**src/rtl/overture_sequencer_pkg.sv**
```systemverilog
// Shared decode constants, FSM states and condition evaluation for the OVERTURE sequencer.
package overture_sequencer_pkg;

  typedef enum logic [1:0] {
    MODE_IMM  = 2'b00,
    MODE_CALC = 2'b01,
    MODE_COPY = 2'b10,
    MODE_COND = 2'b11
  } mode_e;

  typedef enum logic [2:0] {
    ALU_OR   = 3'd0,
    ALU_NAND = 3'd1,
    ALU_NOR  = 3'd2,
    ALU_AND  = 3'd3,
    ALU_ADD  = 3'd4,
    ALU_SUB  = 3'd5
  } alu_op_e;

  typedef enum logic [2:0] {
    CC_NEVER  = 3'd0,
    CC_EQ     = 3'd1,
    CC_LT     = 3'd2,
    CC_LE     = 3'd3,
    CC_ALWAYS = 3'd4,
    CC_NE     = 3'd5,
    CC_GE     = 3'd6,
    CC_GT     = 3'd7
  } cond_e;

  typedef enum logic [1:0] {
    ST_FETCH  = 2'd0,
    ST_EXEC   = 2'd1,
    ST_INWAIT = 2'd2
  } state_e;

  localparam logic [2:0] IDX_IN  = 3'd6;
  localparam logic [2:0] IDX_OUT = 3'd7;

  // R3 is tested as a signed byte.
  function automatic logic cond_true(input cond_e cc, input logic [7:0] v);
    logic zero;
    logic neg;
    logic res;
    zero = (v == 8'd0);
    neg  = v[7];
    case (cc)
      CC_NEVER:  res = 1'b0;
      CC_EQ:     res = zero;
      CC_LT:     res = neg;
      CC_LE:     res = neg | zero;
      CC_ALWAYS: res = 1'b1;
      CC_NE:     res = ~zero;
      CC_GE:     res = ~neg;
      CC_GT:     res = ~neg & ~zero;
      default:   res = 1'b0;
    endcase
    return res;
  endfunction

endpackage

```
**src/rtl/overture_sequencer_regfile.sv**
```systemverilog
// R0-R5 storage: one write port, one combinational read port, fixed R0..R3 taps.
module overture_regfile
  import overture_sequencer_pkg::*;
#(
  parameter int UUID = 0
) (
  input  logic       clk,
  input  logic       rst,
  input  logic       we,
  input  logic [2:0] widx,
  input  logic [7:0] wdata,
  input  logic [2:0] ridx,
  output logic [7:0] rdata,
  output logic [7:0] r0,
  output logic [7:0] r1,
  output logic [7:0] r2,
  output logic [7:0] r3
);

  logic [5:0][7:0] regs;
  logic            unused_uuid;

  assign unused_uuid = ^UUID;

  // Indexes 6 (input) and 7 (output/zero) have no storage behind them.
  always_ff @(posedge clk or posedge rst) begin
    if (rst)                      regs <= '0;
    else if (we && widx < IDX_IN) regs[widx] <= wdata;
  end

  assign rdata = (ridx < IDX_IN) ? regs[ridx] : 8'd0;
  assign r0    = regs[0];
  assign r1    = regs[1];
  assign r2    = regs[2];
  assign r3    = regs[3];

endmodule

```
**src/rtl/overture_sequencer.sv**
```systemverilog
// OVERTURE instruction sequencer: fetch/exec/inwait FSM, register file, ALU drive and byte I/O.
module overture_sequencer
  import overture_sequencer_pkg::*;
#(
  parameter int    UUID = 0,
  parameter string NAME = ""
) (
  input  logic       clk,
  input  logic       rst,
  output logic [7:0] prog_addr,
  output logic       prog_req,
  input  logic       prog_valid,
  input  logic [7:0] prog_data,
  output logic [7:0] alu_code,
  output logic [7:0] alu_a,
  output logic [7:0] alu_b,
  input  logic [7:0] alu_result,
  input  logic [7:0] in_data,
  input  logic       in_valid,
  output logic       in_ready,
  output logic [7:0] out_data,
  output logic       out_valid
);

  state_e     state, state_nxt;
  logic [7:0] pc, pc_nxt, ir;
  logic       we, out_load;
  logic [2:0] widx, src, dst;
  logic [7:0] wdata, rdata, r0, r3;
  mode_e      mode;
  logic       unused_params;

  assign unused_params = (NAME == "") ^ UUID[0];

  assign mode = mode_e'(ir[7:6]);
  assign src  = ir[5:3];
  assign dst  = ir[2:0];

  overture_regfile #(.UUID(UUID ^ 32'h1)) u_regfile (
    .clk   (clk),
    .rst   (rst),
    .we    (we),
    .widx  (widx),
    .wdata (wdata),
    .ridx  (src),
    .rdata (rdata),
    .r0    (r0),
    .r1    (alu_a),
    .r2    (alu_b),
    .r3    (r3)
  );

  assign prog_addr = pc;
  assign prog_req  = (state == ST_FETCH) && !rst;
  assign alu_code  = {5'b0, ir[2:0]};

  always_comb begin
    state_nxt = state;
    pc_nxt    = pc;
    we        = 1'b0;
    widx      = dst;
    wdata     = rdata;
    out_load  = 1'b0;
    in_ready  = 1'b0;
    case (state)
      ST_FETCH: if (prog_valid) state_nxt = ST_EXEC;
      ST_EXEC: begin
        state_nxt = ST_FETCH;
        pc_nxt    = pc + 8'd1;
        case (mode)
          MODE_IMM: begin
            we    = 1'b1;
            widx  = 3'd0;
            wdata = {2'b00, ir[5:0]};
          end
          MODE_CALC: begin
            we    = 1'b1;
            widx  = 3'd3;
            wdata = alu_result;
          end
          MODE_COPY: begin
            if (src == IDX_IN) begin
              // Input copies retire from INWAIT, so the PC holds here.
              state_nxt = ST_INWAIT;
              pc_nxt    = pc;
            end else begin
              we       = 1'b1;
              out_load = (dst == IDX_OUT);
            end
          end
          MODE_COND: if (cond_true(cond_e'(ir[2:0]), r3)) pc_nxt = r0;
        endcase
      end
      ST_INWAIT: begin
        in_ready = in_valid;
        wdata    = in_data;
        if (in_valid) begin
          we        = 1'b1;
          out_load  = (dst == IDX_OUT);
          pc_nxt    = pc + 8'd1;
          state_nxt = ST_FETCH;
        end
      end
      default: state_nxt = ST_FETCH;
    endcase
  end

  always_ff @(posedge clk or posedge rst) begin
    if (rst) begin
      state     <= ST_FETCH;
      pc        <= 8'd0;
      ir        <= 8'd0;
      out_data  <= 8'd0;
      out_valid <= 1'b0;
    end else begin
      state     <= state_nxt;
      pc        <= pc_nxt;
      out_valid <= out_load;
      if (state == ST_FETCH && prog_valid) ir <= prog_data;
      if (out_load) out_data <= wdata;
    end
  end

endmodule

```
**config.mk**
```make
export PLATFORM = asap7
export DESIGN_NAME = overture_sequencer
export DESIGN_NICKNAME = d
export VERILOG_FILES = /design/src/rtl/overture_sequencer_pkg.sv /design/src/rtl/overture_sequencer_regfile.sv /design/src/rtl/overture_sequencer.sv
export SDC_FILE = /design/constraint.sdc
export NUM_CORES = 1
export LEC_CHECK = 0
export BUFFER_PORTS_ARGS = -buffer_cell BUFx4_ASAP7_75t_R
export CORE_MARGIN = 1.2
export CORE_UTILIZATION = 53
export CORNER = TC
export CTS_CLUSTER_SIZE = 28
export DETAILED_ROUTE_END_ITERATION = 8
export PLACE_DENSITY = 0.77
export SLEW_MARGIN = 20
export SYNTH_ARGS = -nofsm -noshare
export SYNTH_HDL_FRONTEND = slang
export SYNTH_SLANG_ARGS = --single-unit
export TNS_END_PERCENT = 50
```
**constraint.sdc**
```tcl
# times in ps, capacitances in fF
create_clock -name clk -period 282 [get_ports clk]
set_input_delay 0 -clock clk [delete_from_list [all_inputs] [get_ports clk]]
set_output_delay 0 -clock clk [all_outputs]
set_load 1 [all_outputs]
```
* Word level (Yosys, flattened, before mapping)
Index checks and enable logic that the tools add are counted.
Operators by class: div/mod/pow operators 0, add/subtract/negate cells 1, reduce and logical (&&, ||, !) cells 13, multiplexer cells 32, equality and inequality tests 16, bitwise operators 4, shift operators 0, $lt $le $gt $ge 5, multiply operators 0
Operators with widths (count):
- case mux 8 bit (2 select lines) | 4
- bitwise mux 48 bit | 1
- 2-to-1 mux 8 bit | 6
- binary-select mux 8 bit (select 3 bit) | 1
- demux 8 bit (select 3 bit) | 1
- equality test 3 bit (second input constant) | 5
- adder 8 x 1 -> 8 bit (second input constant) | 1
- logical NOT 8 bit | 1
- less-than comparator 3 x 4 -> 1 bit (second input constant) | 2
- 2-to-1 mux 1 bit | 8
- 2-to-1 mux 2 bit | 4
- case mux 1 bit (8 select lines) | 1
- equality test 2 bit (second input constant) | 3
- equality test 3 x 2 -> 1 bit (second input constant) | 2
- less-than comparator 3 bit (second input constant) | 2
- case mux 1 bit (2 select lines) | 3
- case mux 2 bit (3 select lines) | 1
- case mux 3 bit (2 select lines) | 1
- equality test 2 x 1 -> 1 bit (second input constant) | 2
- logical AND 1 bit | 4
- logical NOT 2 bit | 2
- inequality test 2 bit (second input constant) | 2
- equality test 3 x 1 -> 1 bit (second input constant) | 1
- >= comparator 3 x 1 -> 1 bit (second input constant) | 1
- 11 further kinds | 12
Storage, ports and cells: RAM bits 0, word-level logic and storage cells 82, register bits after elaboration 75, bits in read-only memories 0, memories kept 0, output and inout bits 43, latch bits 0, input bits 28

* Longest topological paths before layout
Gate-level depths: netlist (run 1).
depth in word-level cells 9, depth in mapped cells 9, depth with buffers taken out 6

* Cells and area by module
A second synthesis (run 1) with hierarchy kept.
Second synthesis, totals: cells, all modules 520, area total of the unflattened synthesis 68.016 µm²
By module, submodules not included:
- overture_regfile | seq. area each 18.196 µm², cells each 318, area each 42.311 µm², instances 1
- overture_sequencer | seq. area each 10.235 µm², cells each 202, area each 25.705 µm², instances 1

* Worst setup path after synthesis (run 1)
Ideal clock, no wire load.
kind reg-to-reg, start point register state[0], end point register out_data[6], arrival 288.2 ps, stages on the path, launching flop included 9, slack -25.1 ps, library setup time 18.9 ps, required time 263.1 ps, period minus slack after synthesis 307.1 ps, buffers on the path 2, cell sequence DFFASRHQNx1 -> INVx4 -> OR3x2 -> OA21x2 -> OR5x1 -> BUFx6f -> BUFx12f -> NAND2x2 -> OA21x2
Between the ends: cells in the longest elaborated chain, start to end 2, elaborated cells on any way between the ends 4, classes of those cells 2 x eq/ne; 2 x mux
Ends and longest elaborated chain:
- start: declaration | RTL line overture_sequencer.sv:25 | state_e state, state_nxt;
- start signal: assignment | RTL line overture_sequencer.sv:116 | state <= state_nxt;
- equality test 2 bit or equality test 2 x 1 -> 1 bit (tied branches) | RTL line overture_sequencer.sv:65 | case (state)
- case mux 8 bit (2 select lines) or case mux 1 bit (2 select lines) (tied branches) | RTL line overture_sequencer.sv:65
- end signal: assignment | RTL line overture_sequencer.sv:120 | if (out_load) out_data <= wdata;
- end: declaration | RTL line overture_sequencer.sv:21 | output logic [7:0] out_data,
Several ways; a longest one is shown, not always the timed one. A chain may end at the register's enable or synchronous reset.

* Worst setup path after layout (run 1)
start point register state[0], end point register u_regfile.regs[45] (netlist name)
Between the ends: cells in the longest elaborated chain, start to end 7, elaborated cells on any way between the ends 13, classes of those cells 3 x order compare; 2 x eq/ne; 6 x mux; 2 x reduce/logical
Ends and longest elaborated chain:
- equality test 2 x 1 -> 1 bit | RTL line overture_sequencer.sv:65
- 2-to-1 mux 3 bit | RTL line overture_sequencer.sv:65
- less-than comparator 3 x 4 -> 1 bit (not written as such) or >= comparator 3 x 1 -> 1 bit (tied branches) | RTL line overture_sequencer_regfile.sv:28 | else if (we && widx < IDX_IN) regs[widx] <= wdata;
- logical AND 1 bit (not written as such) | RTL line overture_sequencer_regfile.sv:28
- 2-to-1 mux 8 bit (not written as such) | RTL line overture_sequencer_regfile.sv:28
- demux 8 bit (select 3 bit) | RTL line overture_sequencer_regfile.sv:28
- bitwise mux 48 bit | RTL line overture_sequencer_regfile.sv:28
- end signal: indexed assignment | RTL line overture_sequencer_regfile.sv:28
- end: declaration | RTL line overture_sequencer_regfile.sv:20 | logic [5:0][7:0] regs;
Several ways; a longest one is shown, not always the timed one.

==> key figures, run 1 <==
Setup path
  – CP Class: flip-flop to flip-flop
  – Req. time, crit path: 329 ps
  – Critical path buffers and inverters: 2
  – Crit path cell chain: INVx4 -> OR3x2 -> OA21x2 -> OR5x1 -> BUFx6f -> NAND2x1 -> OA21x2
  – Worst Path Arrival: 342 ps
  – Nature of the critical path endpoint: flip-flop
  – CP peak stage delay: approximately 76 ps
  – Startpoint Class: flip-flop
  – Maximum fanout along the worst path: 15
  – Most frequent CP cell: OA21x2
  – CP max stage cell: DFFASRHQNx1
  – Top Family by Delay on Critical Path: simple AND/OR/NAND/NOR gates

Placed design
  – Dpl ws: -11.8 ps
  – PortBufs: 65
  – Gpl congestion: ~0.66
  – Post-DP HPWL: about 1.2 mm

Timing
  – Clock Skew: between 5 and 6 ps
  – Final Max Slew Viols: 0
  – Slew HR: 0.502
  – Hold violation count in the final report: 0
  – RSZ-0062 raised after global routing: true
  – Final setup viols: approximately 60
  – Period utilization: 1.05
  – Final worst setup slack: -12.7 ps
  – Final worst hold slack: roughly 2.5 ps
  – Tmin final: roughly 290 ps
  – Max Clk Rate: 3390 MHz
  – Least-Margin Pin Slew: between 150 and 200 ps

CTS
  – CTS root buf: BUFx4
  – H-Tree Depth: 3
  – TritonCTS clock tree: done
  – Worst-path clk slew: between 20 and 30 ps
  – Worst-Skew Late Latency: 65 ps
  – Clk buf depth: 2
  – Sink Count: 75
  – TritonCTS buffer count: 9

Flow run
  – Max-cap viol count: 0

Layout
  – Diode count: 0
  – Share of layout cells above drive strength 1: 0.469
  – Area of the multi-input gates: 28.6 sq um
  – Register area: about 28 sq um
  – Layout Area Growth over Synthesis: 28.0%
  – Layout Nets: around 690
  – Filler cell count in the final layout: between 600 and 700
  – Most frequent cells in the layout: 75 x DFFASRHQNx1, 75 x TIEHIx1, 74 x BUFx4

Outcome
  – Outcome: complete, but fails checks
  – Failing checks: setup timing

Die
  – Die area: 180 sq um
  – Die Height: ~13 microns
  – Core region area: roughly 120 sq um
  – Ports: 71
  – Initial core utilization: 0.544
  – DIE WIDTH: ~13 microns
  – Rows: 40

Route
  – DR DRC count: 0
  – 1st-pass router iterations: 4
  – Wire length per cell: between 2 and 2.5 microns
  – 1st-iter DRT viols: around 160
  – Routed WL: between 1.5 and 2 mm
  – Via Count: 5269
  – DRT antenna net count: 0
  – Routed vias/inst: 7.02

Pwr
  – Leak: 63.6 nW
  – PwrDens: roughly 19000 nW/um^2
  – IR drop worst, VDD: about 9.4 mV

Global routing
  – Vias in the first global route: between 4000 and 5000
  – Total GRT Usage: 0.110
  – Largest net degree at the start of global routing: 61
  – First-pass GRT wire length: 2.51 mm
  – Gr ovfl total: 0

Yosys
  – Yosys reg bits: between 70 and 80
  – Cells after Synth: 468
  – Post-Syn Area: 64.4 sq um
  – Syn Area/Cell: between 0.1 and 0.15 sq um
  – Yosys cell types: 33
  – Post-synthesis sequential area ratio: 0.441
  – Synth warn: 1

Min path
  – Hold Crit Class: input port to async pin
==> layer usage <==
layer | track usage | routed length [microns] | up-vias
M3 | 0.230 | 810 | 399
M5 | 0.0360 | 70 | 2
M7 | 0 | 1 | -
M1 | - | - | 1873
M2 | 0.247 | 553 | 2919
M6 | 0 | 0 | 2
M4 | 0.0220 | 169 | 74
==> stage by stage <==
| stage | area (sq um) | instances | power, W | utilization | setup TNS (ps) |
|---|---|---|---|---|---|
| global route | 82.5 | 751 | 0.00164 | 0.697 | -773 |
| global placement | 78.0 | 704 | 0.00137 | 0.659 | -207 |
| floorplan | 68.0 | 546 | 0.00115 | - | -475 |
| CTS | 82.5 | 751 | 0.00158 | 0.697 | -312 |
| finish | 82.5 | 751 | 0.00158 | 0.697 | -425 |
| detailed placement | 78.0 | 704 | 0.00138 | 0.659 | -332 |
==> synth_stat cells <==
cell	number	share of area
BUFx12f	5	0.020
AND4x1	3	0.0048
AOI21x1	1	0.0018
OA211x2	20	0.036
AND2x2	7	0.0095
INVx2	2	0.0018
NAND2x2	1	0.0023
NOR2x1	8	0.011
AND3x1	5	0.0068
AOI211x1	1	0.0027
OR4x1	2	0.0032
OA22x2	1	0.0023
INVx4	1	0.0014
AO32x1	1	0.0018
AOI22x1	1	0.0023
OAI21x1	9	0.016
OR3x1	15	0.020
BUFx2	31	0.035
TIEHIx1	1	0.00068
OA21x2	69	0.11
TIELOx1	1	0.00068
OR2x2	20	0.027
OR3x2	1	0.0016
AO21x1	30	0.041
INVx1	58	0.039
BUFx3	5	0.0068
BUFx6f	6	0.014
AO221x1	9	0.020
DFFASRHQNx1	75	0.44
OR5x1	5	0.0091
AO22x2	1	0.0023
AO222x2	6	0.016
NAND2x1	67	0.091
==> layout make-up <==
cell class,count,area share
tap,80,0.0283
sequential,75,0.345
clock buffer,9,0.0111
multi-input combinational,284,0.347
tie,80,0.0424
inverter,61,0.0336
clock inverter,7,0.0101
timing repair buffer,155,0.182
==> cells by family after synthesis <==
kind of cell / Yosys count / share of synthesized area
DFF: 75 / 0.441
other: 2 / 0.00136
buffers and inverters: 108 / 0.118
AOI/OAI and AO/OA: 149 / 0.252
and+or+nand+nor: 134 / 0.187
==> flip-flops by register name (all words and copies together) (netlist names) <==
| register | cells |
|---|---|
| u_regfile.regs | 16 |
| ir | 8 |
| out_data | 8 |
| prog_addr | 8 |
| u_regfile.r0 | 8 |
| u_regfile.r1 | 8 |
| u_regfile.r2 | 8 |
| u_regfile.r3 | 8 |
| state | 2 |
| out_valid | 1 |
==> repair_timing <==
item / in CTS / in global routing
hold buffers: 22 / 0
gates cloned: 2 / 0
setup endpoints to repair: 64 / 63
endpoints found under the hold margin: 25 / 0
resized for setup: 13 / 0
setup buffers: 7 / 0
pin swaps: 5 / 0
==> tightest hold or removal path, cell delays in order <==
cell and delay, ps:
BUFx2 15, BUFx4 24, BUFx2 19, INVx2 11, BUFx6f 30
==> report_power, final <==
part	switching [W]	internal (W)
logic	0.000333	0.000460
clock network	0.000123	0.0000703
registers	0.000112	0.000485
==> worst paths after layout <==
path	from	to	slack, ps	cells past startpoint
setup reg to reg	state[0]$_DFFE_PP0P_	u_regfile.regs[45]$_DFFE_PP0P_	-13	7
hold reg to reg	u_regfile.regs[44]$_DFFE_PP0P_	u_regfile.regs[44]$_DFFE_PP0P_	69	2
max in group asynchronous	rst	u_regfile.r0[0]$_DFFE_PP0P_	221	5
hold / removal	rst	u_regfile.r2[2]$_DFFE_PP0P_	3	5
setup / recovery	state[0]$_DFFE_PP0P_	u_regfile.regs[45]$_DFFE_PP0P_	-13	7
min in group clk	alu_result[7]	out_data[7]$_DFFE_PP0P_	4	3
(Power assumes the default switching activity.)
==> run 2: changes to the inputs <==
- clock period: 282 -> 271 ps (I/O delays scaled with it)
==> key figures, run 2 (same netlist as run 1, synthesis figures left out) <==
CTS
  – Worst-Skew Late Latency: 65 ps (about the same)
  – TritonCTS clock tree: done
  – TritonCTS buffer count: 9 (unchanged)
  – Worst-path clk slew: 25 ps (about the same)
  – Sink Count: 75 (unchanged)
  – CTS root buf: BUFx4
  – Clk buf depth: 2 (unchanged)
  – H-Tree Depth: 3 (unchanged)

Layout
  – Layout Area Growth over Synthesis: 29.7%
  – Most frequent cells in the layout: 75 x DFFASRHQNx1, 75 x TIEHIx1, 74 x BUFx4
  – Max FFs per register: 16 (unchanged)
  – Area of the multi-input gates: 29.0 sq um (+1.3%)
  – Share of layout cells above drive strength 1: 0.487 (+0.0173)
  – Layout Nets: 701 (+1.0%)
  – Final instance area: 83.6 sq um (+1.3%)
  – Filler cell count in the final layout: 601 (-2.1%)
  – Register area: 28.4 sq um (unchanged)
  – Biggest register: u_regfile.regs
  – Diode count: 0 (unchanged)

Timing
  – Hold violation count in the final report: 0 (unchanged)
  – RSZ-0062 raised after global routing: true
  – Slew HR: 0.653 (+0.150)
  – Final worst setup slack: -23.2 ps (-10.5 ps)
  – Clock Skew: 4.50 ps (-0.508 ps)
  – Tmin final: 294 ps (-0.498 ps)
  – Final Max Slew Viols: 0 (unchanged)
  – Final worst hold slack: 3.66 ps (+1.14 ps)
  – Final setup viols: 64 (+8.5%)
  – Period utilization: 1.09 (+0.0406)
  – Least-Margin Pin Slew: 111 ps (-48.1 ps)
  – Max Clk Rate: 3400 MHz (+0.17%)
  – Setup tns final: -1091 ps (-666 ps)

Placed design
  – Post-DP HPWL: 1.18 mm (+0.42%)
  – Placed cell area: 78.6 sq um (+0.79%)
  – Gpl congestion: 0.645 (-2.7%)
  – PortBufs: 65 (unchanged)

Die
  – Die Height: 13.4 microns (unchanged)
  – DIE WIDTH: 13.4 microns (unchanged)
  – Ports: 71 (unchanged)
  – Die area: 180 sq um (unchanged)
  – Core region area: 118 sq um (unchanged)
  – Rows: 40 (unchanged)
  – Initial core utilization: 0.544 (unchanged)

Pwr
  – Flop pwr share: 0.373 (-0.004)
  – Sw frac: 0.353 (-0.00567)
  – IR drop worst, VDD: 9.61 mV (+2.4%)
  – Int Pwr: 0.00109 W (+7.0%)
  – PwrDens: 20100 nW/um^2 (+4.7%)
  – Combinational Power Share: 0.502 (about the same)
  – P_sw: 0.000594 W (+4.4%)
  – Leak: 65.8 nW (+3.3%)
  – Clk network pwr share: 0.125 (+0.003)

Setup path
  – Crit path cell chain: INVx4 -> OR3x2 -> OA21x2 -> OR5x1 -> BUFx6f -> NAND2x1 -> OA21x2
  – Nature of the critical path endpoint: flip-flop
  – CP peak stage delay: 76 ps (about the same)
  – Req. time, crit path: 319 ps (-11 ps)
  – Maximum fanout along the worst path: 8 (-7)
  – CP Class: flip-flop to flip-flop
  – Worst Path Arrival: 342 ps (about the same)
  – Startpoint Class: flip-flop
  – Most frequent CP cell: OA21x2
  – CP max stage cell: DFFASRHQNx1

Route
  – 1st-iter DRT viols: 161 (+2.5%)
  – Routed WL: 1.62 mm (+0.62%)
  – Wire length per cell: 2.13 microns (-0.31%)
  – DR DRC count: 0 (unchanged)
  – 1st-pass router iterations: 4 (unchanged)
  – DRT antenna net count: 0 (unchanged)
  – Routed vias/inst: 6.87 (-2.1%)
  – Via Count: 5204 (-1.2%)

Global routing
  – Vias in the first global route: 4841 (+1.1%)
  – Gr ovfl total: 0 (unchanged)
  – Largest net degree at the start of global routing: 60 (-1.6%)
  – First-pass GRT wire length: 2.50 mm (-0.36%)
  – Total GRT Usage: 0.110 (+0.000211)

Outcome
  – Failing checks: setup timing
  – Outcome: complete, but fails checks

Min path
  – Hold Crit Class: input port to flip-flop

Flow run
  – Max-cap viol count: 0 (unchanged)
-- run 2: cell count changes in the layout (fill, tap and decap cells not counted), moves of 2 or more --
cell	delta
BUFx2	+2
BUFx3	+3
NAND2x1	-8
INVx4	-2
BUFx4f	+3
NAND2x2	+8
-- run 2: layout make-up --
class                           instances  area share
Sequential cell                        75       0.340
Tie cell                               80      0.0419
Inverter                               61      0.0332
Multi-Input combinational cell        283       0.347
Tap cell                               80      0.0279
Clock inverter                          5     0.00523
Clock buffer                           11      0.0143
Timing Repair Buffer                  163       0.190
-- run 2: repair_timing --
action,CTS,global route
cloned,3,0
resized for setup,17,9
hold buffers,22,0
setup buffers,4,2
hold endpoints to repair,26,0
pin swaps,16,4
endpoints found under the setup margin,65,65
-- run 2: worst paths after layout --
check / startpoint / cells after the start / slack, ps / end
worst max-delay path: state[0]$_DFFE_PP0P_ / 7 / -23 / u_regfile.regs[45]$_DFFE_PP0P_
max in group asynchronous: rst / 5 / 217 / u_regfile.regs[43]$_DFFE_PP0P_
worst max register to register: state[0]$_DFFE_PP0P_ / 7 / -23 / u_regfile.regs[45]$_DFFE_PP0P_
worst min register to register: u_regfile.regs[44]$_DFFE_PP0P_ / 2 / 70 / u_regfile.regs[44]$_DFFE_PP0P_
worst min-delay path: alu_result[7] / 3 / 4 / u_regfile.r0[7]$_DFFE_PP0P_
min in group asynchronous: rst / 5 / 14 / u_regfile.r2[3]$_DFFE_PP0P_
-- run 2: power groups by stage --
stage	Sequential [W]	Clock, W	Combinational (W)
4_1_cts	0.000620	0.000211	0.000833
2_1_floorplan	0.000625	0	0.000569
6_report	0.000627	0.000211	0.000843
3_3_place_gp	0.000625	0	0.000804
3_5_place_dp	0.000626	0	0.000811
5_1_grt	0.000633	0.000221	0.000881
-- run 2: stage by stage --
| step | utilization | setup slack, ps | power, W | cells |
|---|---|---|---|---|
| floorplan | - | -35.9 | 0.00119 | 546 |
| global placement | 0.664 | -21.1 | 0.00143 | 711 |
| detailed placement | 0.664 | -22.2 | 0.00144 | 711 |
| CTS | 0.700 | -21.6 | 0.00166 | 756 |
| global route | 0.706 | -29.1 | 0.00173 | 758 |
| finish | 0.706 | -23.2 | 0.00168 | 758 |
-- run 2: critical path, delay by kind of cell, from the launching register on --
family	cells	cell delay, ps
buf+inv	2	46
simple gates	3	103
compound gates	2	49
flops	1	76
-- run 2: per-layer routing --
layer / share of wire / wire (microns) / GRT usage
M6: 0 / 0 / 0
M7: 0.0025 / 4 / 0
M2: 0.32 / 520 / 0.247
M3: 0.50 / 813 / 0.223
M5: 0.037 / 60 / 0.0348
M4: 0.13 / 216 / 0.0323
